### src/rtl/aes_ks_pkg.sv
// Shared encodings, constants and helpers for the AES key-schedule sequencer.
package aes_ks_pkg;

    typedef enum logic [1:0] {
        KeyLen128 = 2'd0,
        KeyLen192 = 2'd1,
        KeyLen256 = 2'd2,
        KeyLenBad = 2'd3
    } key_len_e;

    typedef enum logic [1:0] {
        StIdle,
        StLoad,
        StExpand,
        StDone
    } state_e;

    localparam logic [7:0] RCON_INIT = 8'h01;

    function automatic logic [3:0] nk_of(input logic [1:0] kl);
        case (kl)
            KeyLen192: return 4'd6;
            KeyLen256: return 4'd8;
            default:   return 4'd4;
        endcase
    endfunction

    function automatic logic [3:0] nr_of(input logic [1:0] kl);
        case (kl)
            KeyLen192: return 4'd12;
            KeyLen256: return 4'd14;
            default:   return 4'd10;
        endcase
    endfunction

    function automatic logic [5:0] total_of(input logic [1:0] kl);
        case (kl)
            KeyLen192: return 6'd52;
            KeyLen256: return 6'd60;
            default:   return 6'd44;
        endcase
    endfunction

    function automatic logic [7:0] xtime(input logic [7:0] b);
        return {b[6:0], 1'b0} ^ (b[7] ? 8'h1b : 8'h00);
    endfunction

    function automatic logic [31:0] rotword(input logic [31:0] w);
        return {w[23:0], w[31:24]};
    endfunction

endpackage

### src/rtl/ks_temp_gen.sv
// Builds the temp word of the key schedule from the previous word and the external S-box.
module ks_temp_gen
    import aes_ks_pkg::*;
(
    input  logic [31:0] prev_i,
    input  logic [2:0]  j_i,
    input  logic [3:0]  nk_i,
    input  logic [7:0]  rcon_i,
    input  logic [31:0] sub_out_i,
    output logic [31:0] sub_in_o,
    output logic [31:0] temp_o
);

    always_comb begin
        sub_in_o = (j_i == 3'd0) ? rotword(prev_i) : prev_i;
        temp_o   = prev_i;
        if (j_i == 3'd0) begin
            temp_o = sub_out_i ^ {rcon_i, 24'h0};
        end else if (nk_i == 4'd8 && j_i == 3'd4) begin
            temp_o = sub_out_i;
        end
    end

endmodule

### src/rtl/key_expansion_ctrl.sv
// KeyExpansion sequencer: loads the cipher key, expands the schedule one word per cycle,
// and lends the round-key file read port to the cipher while idle.
module key_expansion_ctrl
    import aes_ks_pkg::*;
#(
    parameter int unsigned WORD_W = 32,
    parameter int unsigned ADDR_W = 6,
    parameter int unsigned KEY_W  = 256
) (
    input  logic              clk,
    input  logic              rst,
    input  logic              start,
    input  logic [1:0]        key_len,
    input  logic [KEY_W-1:0]  key_in,
    output logic              busy,
    output logic              done,
    output logic              err,
    output logic [3:0]        nr,
    output logic              wr_en,
    output logic [ADDR_W-1:0] wr_addr,
    output logic [WORD_W-1:0] wr_data,
    output logic [ADDR_W-1:0] rd_sel,
    input  logic [WORD_W-1:0] rd_data,
    output logic [WORD_W-1:0] sub_in,
    input  logic [WORD_W-1:0] sub_out,
    input  logic              ext_rd_req,
    input  logic [ADDR_W-1:0] ext_rd_addr,
    output logic              ext_rd_gnt
);

    localparam int unsigned NW = KEY_W / WORD_W;

    state_e                      state_q;
    logic [ADDR_W-1:0]           i_q;
    logic [2:0]                  j_q;
    logic [WORD_W-1:0]           prev_q;
    logic [7:0]                  rcon_q;
    logic [3:0]                  nr_q;
    logic [1:0]                  kl_q;
    logic [NW-1:0][WORD_W-1:0]   key_q;
    logic                        err_q;

    logic [3:0]        nk;
    logic [5:0]        total;
    logic [2:0]        j_last;
    logic [2:0]        key_idx;
    logic [WORD_W-1:0] temp;

    assign nk      = nk_of(kl_q);
    assign total   = total_of(kl_q);
    assign j_last  = 3'(nk - 4'd1);
    // Word 0 of the left-aligned key sits in the most significant slot.
    assign key_idx = 3'(NW - 1) - i_q[2:0];

    ks_temp_gen u_temp (
        .prev_i    (prev_q),
        .j_i       (j_q),
        .nk_i      (nk),
        .rcon_i    (rcon_q),
        .sub_out_i (sub_out),
        .sub_in_o  (sub_in),
        .temp_o    (temp)
    );

    assign busy       = (state_q == StLoad) || (state_q == StExpand);
    assign done       = (state_q == StDone);
    assign err        = err_q;
    assign nr         = nr_q;
    assign wr_en      = busy;
    assign wr_addr    = i_q;
    assign rd_sel     = busy ? (i_q - {{(ADDR_W-4){1'b0}}, nk}) : ext_rd_addr;
    assign ext_rd_gnt = !busy && ext_rd_req;

    always_comb begin
        wr_data = '0;
        unique case (state_q)
            StLoad:   wr_data = key_q[key_idx];
            StExpand: wr_data = rd_data ^ temp;
            default:  wr_data = '0;
        endcase
    end

    always_ff @(posedge clk) begin
        if (rst) begin
            state_q <= StIdle;
            i_q     <= '0;
            j_q     <= '0;
            prev_q  <= '0;
            rcon_q  <= RCON_INIT;
            nr_q    <= '0;
            kl_q    <= '0;
            key_q   <= '0;
            err_q   <= 1'b0;
        end else begin
            err_q <= 1'b0;
            case (state_q)
                StIdle: begin
                    if (start) begin
                        if (key_len == KeyLenBad) begin
                            err_q <= 1'b1;
                        end else begin
                            key_q   <= key_in;
                            kl_q    <= key_len;
                            nr_q    <= nr_of(key_len);
                            i_q     <= '0;
                            j_q     <= '0;
                            rcon_q  <= RCON_INIT;
                            state_q <= StLoad;
                        end
                    end
                end
                StLoad, StExpand: begin
                    prev_q <= wr_data;
                    i_q    <= i_q + 1'b1;
                    j_q    <= (j_q == j_last) ? 3'd0 : j_q + 3'd1;
                    if (state_q == StExpand && j_q == 3'd0) begin
                        rcon_q <= xtime(rcon_q);
                    end
                    if (state_q == StLoad && i_q == ADDR_W'(nk - 4'd1)) begin
                        state_q <= StExpand;
                    end
                    if (state_q == StExpand && i_q == total - 6'd1) begin
                        state_q <= StDone;
                    end
                end
                default: state_q <= StIdle;
            endcase
        end
    end

endmodule

### config.mk
export PLATFORM = asap7
export DESIGN_NAME = key_expansion_ctrl
export DESIGN_NICKNAME = d
export VERILOG_FILES = /design/src/rtl/aes_ks_pkg.sv /design/src/rtl/ks_temp_gen.sv /design/src/rtl/key_expansion_ctrl.sv
export SDC_FILE = /design/constraint.sdc
export NUM_CORES = 1
export LEC_CHECK = 0
export ABC_AREA = 0
export BUFFER_PORTS_ARGS = -buffer_cell BUFx4_ASAP7_75t_R
export CAP_MARGIN = 25
export CELL_PAD_IN_SITES_DETAIL_PLACEMENT = 1
export CELL_PAD_IN_SITES_GLOBAL_PLACEMENT = 1
export CORE_MARGIN = 1
export CORE_UTILIZATION = 30
export CORNER = WC
export DETAILED_ROUTE_END_ITERATION = 16
export GPL_ROUTABILITY_DRIVEN = 0
export PLACE_DENSITY = 0.61
export SLEW_MARGIN = 20
export SYNTH_ARGS = -nofsm -noshare
export SYNTH_HDL_FRONTEND = slang
export SYNTH_SLANG_ARGS = --single-unit
### constraint.sdc
# times in ps, capacitances in fF
create_clock -name clk -period 800 [get_ports clk]
set_input_delay 80 -clock clk [delete_from_list [all_inputs] [get_ports clk]]
set_output_delay 80 -clock clk [all_outputs]
set_load 10 [all_outputs]
==> results of run 1 <==
[worst min-delay path, cell delays in order]
cell	delay, ps
BUFx4	29
AOI211x1	17
OA31x2	37
[timing repair]
item,4_1_cts,5_1_grt
endpoints found under the setup margin,0,5
hold buffers,55,7
hold endpoints to repair,61,7
setup buffers,0,0
resized for setup,0,4
[power groups by stage]
| stage | sequential [W] | clock, W | combinational (W) |
|---|---|---|---|
| final | 0.000427 | 0.000297 | 0.000303 |
| after global routing | 0.000428 | 0.000311 | 0.000315 |
| after CTS | 0.000427 | 0.000300 | 0.000301 |
| after detailed placement | 0.000438 | 0 | 0.000296 |
| after global placement | 0.000438 | 0 | 0.000294 |
| after floorplan | 0.000432 | 0 | 0.000244 |
[synth_stat cells, types with 11 or more instances]
cell type and number:
AOI211x1 25, AND4x1 29, INVx1 195, AND2x2 30, BUFx2 381, BUFx3 67, OA211x2 384, BUFx4f 11
AO21x1 166, AND3x1 41, AO32x1 39, OA21x2 63, NOR2x1 14, XNOR2x2 13, NAND2x1 302, DFFHQNx1 313
OR3x1 126, OA31x2 32
[kinds of logic (layout without fill, tap and decap cells)]
kind of cell	Yosys count	after routing	share of synthesized area, %
other	1	1	0.01602
buffers and inverters	659	758	16.16
AO/OA/AOI/OAI	728	728	30.82
adder cells (fa/ha/maj)	2	2	0.1495
XOR/XNOR	17	17	0.9987
flip-flops	313	313	33.43
AND/OR/NAND/NOR	562	562	18.42
[layer usage]
layer	GRT usage, %	wire (microns)	vias to the layer above
M1	-	-	7872
M2	26.06	4019	12250
M3	20.82	4424	1413
M4	3.687	954	280
M5	2.527	358	0
M6	0	0	0
M7	0	0	-
[state kept, by name, indices dropped and copies added (netlist names)]
name,cells
key_q,256
rcon_q,8
wr_addr,6
prev_q,32
nr,3
state_q,2
err,1
j_q,3
kl_q,2
[stage by stage]
step | cells | area, sq um
2_1_floorplan | 2282 | 273.0
3_3_place_gp | 2557 | 292.5
3_5_place_dp | 2559 | 292.8
4_1_cts | 2649 | 305.0
5_1_grt | 2659 | 306.4
6_report | 2659 | 306.4
[worst max path at each step]
stage                       startpoint           to  slack, ps  depth (start not counted)
6_report       wr_addr[1]$_SDFFE_PP0P_  wr_data[16]         23                          8
5_1_grt        wr_addr[1]$_SDFFE_PP0P_  wr_data[16]        0.1                          8
4_1_cts        wr_addr[1]$_SDFFE_PP0P_   wr_data[8]         14                          8
3_5_place_dp   wr_addr[1]$_SDFFE_PP0P_  wr_data[17]        165                          8
3_3_place_gp      kl_q[1]$_SDFFE_PP0P_    rd_sel[4]        164                         10
2_1_floorplan  wr_addr[1]$_SDFFE_PP0P_    rd_sel[4]        128                         11
[layout make-up]
cell class	instances	area, sq um	share of cell area [%]
Clock buffer	32	7.815	2.550
Sequential cell	313	91.34	29.81
Inverter	197	8.733	2.850
Timing Repair Buffer	526	52.52	17.14
Tap cell	278	8.106	2.645
Clock inverter	3	0.2916	0.09516
Tie cell	1	0.04374	0.01427
Multi-Input combinational cell	1309	137.6	44.90
==> metrics, run 1 <==
status finished, final reports clean; synth warn 1; vias per inst 8.203; worst-case clock skew 14.37 ps; initial detailed-routing violation count 586; min cycle time layout 777.5 ps; CTS tree built; worst hold slack 8.656 ps; most frequent cell on the critical path OR3x1; Fillers 5139; worst reg2reg startpoint wr_addr[1]$_SDFFE_PP0P_; largest net degree at the start of global routing 123; Max clock buf depth 3; Clock power frac 28.9%; total negative setup slack 0 ps; worst skew pair latency 133 ps; WHS Endpoint prev_q[30]$_SDFFE_PP0P_; worst slew pin tran 281.2 ps; utilization after layout 33.93%; cell taking the most area after synthesis DFFHQNx1; CTS sink count 313; depth of the CTS H-tree 1; r2r setup slk 193 ps; commonest cells after routing, fill and taps aside BUFx4, OA211x2, DFFHQNx1; Worst Min Path Start rd_data[30]; mean post-synth cell area 0.1196 sq um; Hold Path Depth 3; unrepaired setup endpoints after global routing false; crit path DAT 697 ps; DR vias 21810; sequential area share after synthesis 33.43%; Buf+Inv Stages, Crit Path 3; Final Cycle Share 97.19%; post-route DRC violation count 0; I/O Buffers 415; Int Pwr 0.0007103 W; die area 0.001035 sq mm; Clock transition at path regs 25 ps; delay-heaviest family, CP buffers and inverters; share of the synthesized area in the top cell type 33.43%; worst reg-to-reg path cell count 7; Peak VDD IR 1.722 mV; WL final 9756 microns; # diodes 0; CP cell instances BUFx6f, BUFx10, NAND2x1, OA211x2, OR3x1, AND3x1, OR3x1, BUFx4; Leakage 4005 nW; Pwr per Cell Area 3349 mW/mm^2; most common flop cell mapped by yosys DFFHQNx1; Detail Route Antenna Nets 0; TritonCTS Buffers 21; Final WS setup 22.52 ps; die width 32.17 microns; WL/cell 3.669 microns; WP data required 720 ps; root buffer cell BUFx8; Total GRT Usage 10.86%; total I/O pin count 417; Die Ht 32.17 microns; max_cap viols 0; Startpoint Class register; Setup crit end kind output pin; area delta synth->final 12.25%; vias in the first global route 19690; Logic pwr share 29.5%; fin. max-slew vios 0; P_sw 0.0003120 W; FF-to-FF End state_q[0]$_SDFFE_PP0P_; register share of total power 41.6%; Final Power 0.001026 W; Critical Path Max Stage Delay 125 ps; Syn Inst Count 2282; ratio of cells with drive above 1 in the final layout 46.24%; crit-path max FO 35; Layout Nets 2703; crit path kind register to output pin; Area contributors post-synth DFFHQNx1, OA211x2, BUFx2, NAND2x1, AO21x1; Cell Rows 111; worst hold path type primary input to register; setup violators final 0; Mapped Area 273.0 sq um; FF+latch count, synth 313; Post-Syn Nets 2616; Synth async-reset ratio 0%; fmax 1286 MHz; first-pass GRT wire length 13460 microns; hpwl dp 7422 microns; global route overflow 0; Slew HR 12.12%; synth unique cells 33; switch share 30.40%; Slowest cell on crit path DFFHQNx3; Placeable Area 903.1 sq um; initial core utilization 30.23%; Initial DRT Pass Iterations 4; commonest non-fill, non-tap cell in the layout BUFx4; endpoints failing hold 0; pre-CTS setup slack 165.0 ps
Note: power is estimated with default switching activity, not from simulation.
==> inputs of run 2 (changes only) <==
--- a/config.mk
+++ b/config.mk
@@ -5,7 +5,7 @@
 export SDC_FILE = /design/constraint.sdc
 export NUM_CORES = 1
 export LEC_CHECK = 0
-export ABC_AREA = 0
+export ABC_AREA = 1
 export BUFFER_PORTS_ARGS = -buffer_cell BUFx4_ASAP7_75t_R
 export CAP_MARGIN = 25
 export CELL_PAD_IN_SITES_DETAIL_PLACEMENT = 1
@@ -16,6 +16,7 @@
 export DETAILED_ROUTE_END_ITERATION = 16
 export GPL_ROUTABILITY_DRIVEN = 0
 export PLACE_DENSITY = 0.61
+export SKIP_CTS_REPAIR_TIMING = 1
 export SLEW_MARGIN = 20
 export SYNTH_ARGS = -nofsm -noshare
 export SYNTH_HDL_FRONTEND = slang
==> run 2 against run 1 <==
Clock skew decreased by 0.56 ps; combinational power decreased by 5%; critical endpoint is now rd_sel[5]; cell count rose by 11%; area after synthesis shrank 3.4%; first-iteration DRC count down 51%; design area grew 6.0%; register-to-register slack gained 9 ps; utilization increased by 3.4 points; routed wire length down 2.8%; largest power group unchanged; die area down 3.2%; sequential power about the same.
==> metrics, run 2 <==
unrepaired setup endpoints after global routing false; worst hold path type primary input to register; initial detailed-routing violation count 290 (-51%); Synth top cells by count OA21x2, INVx1, DFFHQNx1, BUFx2, AOI21x1; Placeable Area 870.9 sq um (-3.6%); worst skew pair latency 134 ps (about the same); worst slew pin tran 278.2 ps (-3.015 ps); Mapped Area 263.6 sq um (-3.4%); setup violators final 0 (unchanged); WL final 9485 microns (-2.8%); Largest regs key_q x256, prev_q x32, rcon_q x8; Clock transition at path regs 24 ps (about the same); Synth async-reset ratio 0% (unchanged); initial core utilization 30.27% (+0.038 points); Final Power 0.001034 W (+0.78%); WP data required 720 ps (about the same); crit-path max FO 4 (-89%); Largest Register key_q; Setup crit end kind output pin; first-pass GRT wire length 12880 microns (-4.3%); Detail Route Antenna Nets 0 (unchanged); mean post-synth cell area 0.1185 sq um (-0.97%); Area contributors post-synth DFFHQNx1, OA21x2, AOI21x1, BUFx2, INVx1; root buffer cell BUFx8; hpwl dp 7321 microns (-1.4%); Leakage 4394 nW (+9.7%); Startpoint Class register; CP cell instances INVx3, NAND2x1, INVx1, NAND2x1, FAx1, INVx1, AO21x1, OR2x2, AND2x2, OA21x2, AO21x1, BUFx4; Layout Nets 3006 (+11%); Final Cycle Share 96.68% (-0.51 points); cell taking the most area after synthesis DFFHQNx1; Die Ht 31.64 microns (-1.6%); die area 0.001001 sq mm (-3.2%); vias in the first global route 18680 (-5.1%); synth unique cells 36 (+9.1%); Fillers 5284 (+2.8%); global route overflow 0 (unchanged); register area 91.37 sq um (about the same); crit path DAT 693 ps (-4 ps); Syn Inst Count 2225 (-2.5%); post-route DRC violation count 0 (unchanged); vias per inst 7.219 (-12%); commonest non-fill, non-tap cell in the layout OA21x2; total I/O pin count 417 (unchanged); largest net degree at the start of global routing 94 (-24%); worst-case clock skew 13.81 ps (-0.5576 ps); Critical Path Max Stage Delay 97 ps (-28 ps); status finished, final reports clean; Final WS setup 26.56 ps (+4.046 ps); top-count cell post-synth OA21x2; min cycle time layout 773.4 ps (-4.046 ps); total negative setup slack 0 ps (unchanged); Cell Rows 109 (-1.8%); DR vias 21360 (-2.1%); share of the synthesized area in the top cell type 34.62% (+1.2 points); synth warn 1 (unchanged); fin. max-slew vios 0 (unchanged); I/O Buffers 415 (unchanged); Peak VDD IR 1.634 mV (-5.1%); max FFs per register 256 (unchanged); Slew HR 13.06% (+0.94 points); area delta synth->final 23.17%; ratio of cells with drive above 1 in the final layout 49.70% (+3.5 points); crit path kind register to output pin; fmax 1293 MHz (+0.52%); Pwr per Cell Area 3185 mW/mm^2 (-4.9%); commonest cells after routing, fill and taps aside OA21x2, BUFx4, INVx1; max_cap viols 0 (unchanged); WL/cell 3.205 microns (-13%); Post-Syn Nets 2559 (-2.2%); pre-CTS setup slack 136.6 ps (-28.34 ps); Slowest cell on crit path DFFHQNx1; Initial DRT Pass Iterations 4 (unchanged); TritonCTS Buffers 21 (unchanged); endpoints failing hold 0 (unchanged); Post-Layout Inst Area 324.7 sq um (+6.0%); most common flop cell mapped by yosys DFFHQNx1; area of placed instances 299.5 sq um (+2.3%); CTS tree built; # diodes 0 (unchanged); Total GRT Usage 10.85% (about the same); depth of the CTS H-tree 1 (unchanged); r2r setup slk 202 ps (+9 ps); worst hold slack 9.243 ps (+0.5871 ps); FF+latch count, synth 313 (unchanged); multi-input combinational cell area 137.5 sq um (about the same); sequential area share after synthesis 34.62% (+1.2 points); CTS sink count 313 (unchanged); Max clock buf depth 3 (unchanged); die width 31.64 microns (-1.6%)
-- run 2: layout make-up --
cell class                 instances  share of cell area [%]
multi-input combinational       1319                   42.36
sequential                       313                   28.14
timing repair buffer             664                   19.30
inverter                         352                   4.939
clock buffer                      33                   2.676
tap                              273                   2.452
clock inverter                     4                  0.1212
tie                                1                 0.01347
-- run 2: cells by family after synthesis --
group / synth area share [%]
XOR/XNOR: 0.6084
AO/OA/AOI/OAI: 37.39
other: 0.01659
flip-flops: 34.62
AND/OR/NAND/NOR: 14.02
adder cells (fa/ha/maj): 0.1549
buffers and inverters: 13.19
-- run 2: critical path: cells and delay by family, from the launching register on --
family                     cells  cell delay (ps)
DFF                            1               97
AOI/OAI and AO/OA              3              108
adders and majority gates      1               64
buffers and inverters          4              166
and+or+nand+nor                4              128
-- run 2: per-stage QoR --
step / cells / util [%]
floorplan: 2225 / -
global placement: 2708 / 34.32
detailed placement: 2710 / 34.39
CTS: 2747 / 35.43
global route: 2959 / 37.28
finish: 2959 / 37.28
-- run 2: report_power, final --
group	switching, W	internal [W]	total (W)
sequential	0.0000167	0.000406	0.000424
combinational	0.000150	0.000135	0.000288
clock	0.000142	0.000180	0.000322
-- run 2: final timing paths --
path,start,to,cells past startpoint
setup / recovery,kl_q[0]$_SDFFE_PP0P_,rd_sel[5],12
hold / removal,rd_data[20],prev_q[20]$_SDFFE_PP0P_,4
setup reg to reg,state_q[0]$_SDFFE_PP0P_,key_q[78]$_SDFFE_PP0P_,6
hold reg to reg,rcon_q[5]$_SDFFE_PP0P_,rcon_q[5]$_SDFFE_PP0P_,1
-- run 2: metal layers --
metal	track usage [%]	part of all wire [%]	vias up	routed length [microns]
M3	21.14	47	1053	4439
M2	25.50	42	12010	3955
M1	-	-	8041	-
M4	3.303	7.5	254	712
M6	0	0	0	0
M5	2.995	4.0	2	377
M7	0	0	-	0
==> inputs of run 3 (changes only) <==
--- a/config.mk
+++ b/config.mk
@@ -15,7 +15,7 @@
 export CORNER = WC
 export DETAILED_ROUTE_END_ITERATION = 16
 export GPL_ROUTABILITY_DRIVEN = 0
-export PLACE_DENSITY = 0.61
+export PLACE_DENSITY_LB_ADDON = 0.1
 export SKIP_CTS_REPAIR_TIMING = 1
 export SLEW_MARGIN = 20
 export SYNTH_ARGS = -nofsm -noshare
==> run 3 against run 2 <==
Die area is the same; count of clock-buffer cells in the layout shrank 4; sequential power is essentially flat; maximum frequency grew 1.1%; register-to-register slack gained 9 ps; power shrank 2.4%; critical endpoint unchanged.
==> metrics, run 3 (synthesized netlist as in run 2, its figures left out) <==
Largest Register key_q; max_cap viols 0 (unchanged); WL M3 4257 microns (-4.1%); M2 wire length 4006 microns (+1.3%); fmax 1307 MHz (+1.1%); Die Ht 31.64 microns (unchanged); commonest cells after routing, fill and taps aside OA21x2, BUFx4, INVx1; status finished, final reports clean; die area 0.001001 sq mm (unchanged); worst-case clock skew 11.19 ps (-2.615 ps); register area 91.37 sq um (unchanged); unrepaired setup endpoints after global routing false; Critical Path Max Stage Delay 96 ps (about the same); ratio of cells with drive above 1 in the final layout 49.83% (+0.13 points); Final Cycle Share 95.62% (-1.1 points); register share of total power 41.8% (+0.8 points); commonest non-fill, non-tap cell in the layout OA21x2; Setup crit end kind output pin; Max clock buf depth 3 (unchanged); total negative setup slack 0 ps (unchanged); P_sw 0.0003034 W (-1.5%); endpoints failing hold 0 (unchanged); worst hold path type primary input to register; DR vias 21030 (-1.5%); Slowest cell on crit path DFFHQNx1; Fillers 5357 (+1.4%); vias in the first global route 18890 (+1.1%); Peak VDD IR 1.319 mV (-19%); initial detailed-routing violation count 263 (-9.3%); largest net degree at the start of global routing 81 (-14%); hpwl dp 6860 microns (-6.3%); post-route DRC violation count 0 (unchanged); I/O Buffers 415 (unchanged); M4 wirelength from detailed routing 587 microns (-18%); worst skew pair latency 131 ps (-3 ps); Slew HR 24.22% (+11 points); fin. max-slew vios 0 (unchanged); worst reg2reg startpoint state_q[1]$_SDFFE_PP0P_; Int Pwr 0.0007014 W (-2.8%); root buffer cell BUFx8; Startpoint Class register; vias per inst 7.096 (-1.7%); Initial DRT Pass Iterations 3 (-1); Logic pwr share 28.4% (+0.5 points); crit path DAT 685 ps (-9 ps); CTS sink count 313 (unchanged); die width 31.64 microns (unchanged); utilization after layout 37.26% (about the same); Detail Route Antenna Nets 0 (unchanged); crit-path max FO 4 (unchanged); FF-to-FF End key_q[170]$_SDFFE_PP0P_; Total GRT Usage 10.52% (-0.33 points); Cell Rows 109 (unchanged); WHS Endpoint nr[1]$_SDFFE_PP0P_; CTS tree built; Clock transition at path regs 24 ps (about the same); crit path kind register to output pin; first-pass GRT wire length 12630 microns (-1.9%); worst hold slack 8.230 ps (-1.013 ps); r2r setup slk 210 ps (+9 ps); worst slew pin tran 242.5 ps (-35.70 ps); setup violators final 0 (unchanged); # diodes 0 (unchanged); initial core utilization 30.27% (unchanged); area delta synth->final 23.08% (about the same); Leakage 4399 nW (+0.12%); Largest regs key_q x256, prev_q x32, rcon_q x8; Clock power frac 29.9% (-1.3 points); global route overflow 0 (unchanged); multi-input combinational cell area 137.6 sq um (about the same); max FFs per register 256 (unchanged); WL final 9146 microns (-3.6%); CP cell instances INVx3, NAND2x1, INVx1, NAND2x1, FAx1, INVx1, AO21x1, OR2x2, AND2x2, OA21x2, AO21x1, BUFx4; min cycle time layout 764.9 ps (-8.504 ps); switch share 30.07% (+0.28 points); Pwr per Cell Area 3110 mW/mm^2 (-2.3%); worst reg-to-reg path cell count 6 (unchanged); Placeable Area 870.9 sq um (unchanged); Layout Nets 3011 (+0.17%); WL/cell 3.086 microns (-3.7%); TritonCTS Buffers 21 (unchanged); depth of the CTS H-tree 1 (unchanged); Worst Min Path Start key_len[0]; WP data required 720 ps (about the same); Hold Path Depth 3 (-1); total I/O pin count 417 (unchanged)
-- run 3: cell types whose count changed in the layout (fill, tap and decap cells not counted), moves of 2 or more --
cell / before / now
INVx3: 3 / 9
BUFx6f: 7 / 12
BUFx10: 6 / 3
BUFx5: 8 / 5
BUFx3: 6 / 8
INVx5: 3 / 1
-- run 3: worst max-delay path by stage --
| stage | to | cells past startpoint | startpoint | slack [ps] |
|---|---|---|---|---|
| finish | rd_sel[5] | 12 | kl_q[0]$_SDFFE_PP0P_ | 35 |
| global route | rd_sel[0] | 7 | state_q[1]$_SDFFE_PP0P_ | 3 |
| CTS | wr_data[15] | 13 | j_q[0]$_SDFFE_PP0P_ | -16 |
| detailed placement | wr_data[15] | 13 | j_q[0]$_SDFFE_PP0P_ | 131 |
| global placement | wr_data[8] | 11 | kl_q[0]$_SDFFE_PP0P_ | 127 |
| floorplan | rd_sel[5] | 11 | wr_addr[1]$_SDFFE_PP0P_ | 118 |
-- run 3: power groups by stage --
stage	registers, W	logic [W]	clock network (W)
2_1_floorplan	0.000431	0.000209	0
3_3_place_gp	0.000433	0.000270	0
3_5_place_dp	0.000433	0.000272	0
4_1_cts	0.000422	0.000273	0.000307
5_1_grt	0.000423	0.000301	0.000317
6_report	0.000421	0.000286	0.000301
-- run 3: metrics by stage --
stage | worst slack [ps] | std cells | cell area [sq um] | total power [W]
after global placement | 127.4 | 2711 | 299.0 | 0.0007036
after CTS | -16.41 | 2752 | 307.9 | 0.001002
after global routing | 3.296 | 2964 | 324.5 | 0.001041
final | 35.07 | 2964 | 324.5 | 0.001009
after floorplan | 117.8 | 2225 | 263.6 | 0.0006395
after detailed placement | 130.6 | 2715 | 299.6 | 0.0007056
-- run 3: area by class of cell --
cell class / instances / share of cell area (%)
multi-input cells: 1319 / 42.41
flip-flops and latches: 313 / 28.16
repair buffers: 669 / 19.48
inverters: 352 / 4.934
well taps: 273 / 2.453
clock buffers: 29 / 2.355
clock inverters: 8 / 0.2022
tie cells: 1 / 0.01348
-- run 3: critical path: cells and delay by family (launching register included) --
kind	cells	cell delay [ps]
buf+inv	4	165
fa+ha+maj	1	55
simple gates	4	129
compound gates	3	108
flops	1	96
-- run 3: metal layers --
| layer | vias up | global-route usage (%) | part of all wire, % |
|---|---|---|---|
| M1 | 8051 | - | - |
| M2 | 11820 | 25.63 | 44 |
| M3 | 916 | 20.71 | 47 |
| M4 | 244 | 2.613 | 6.4 |
| M5 | 0 | 2.160 | 3.2 |
| M6 | 0 | 0 | 0 |
| M7 | - | 0 | 0 |
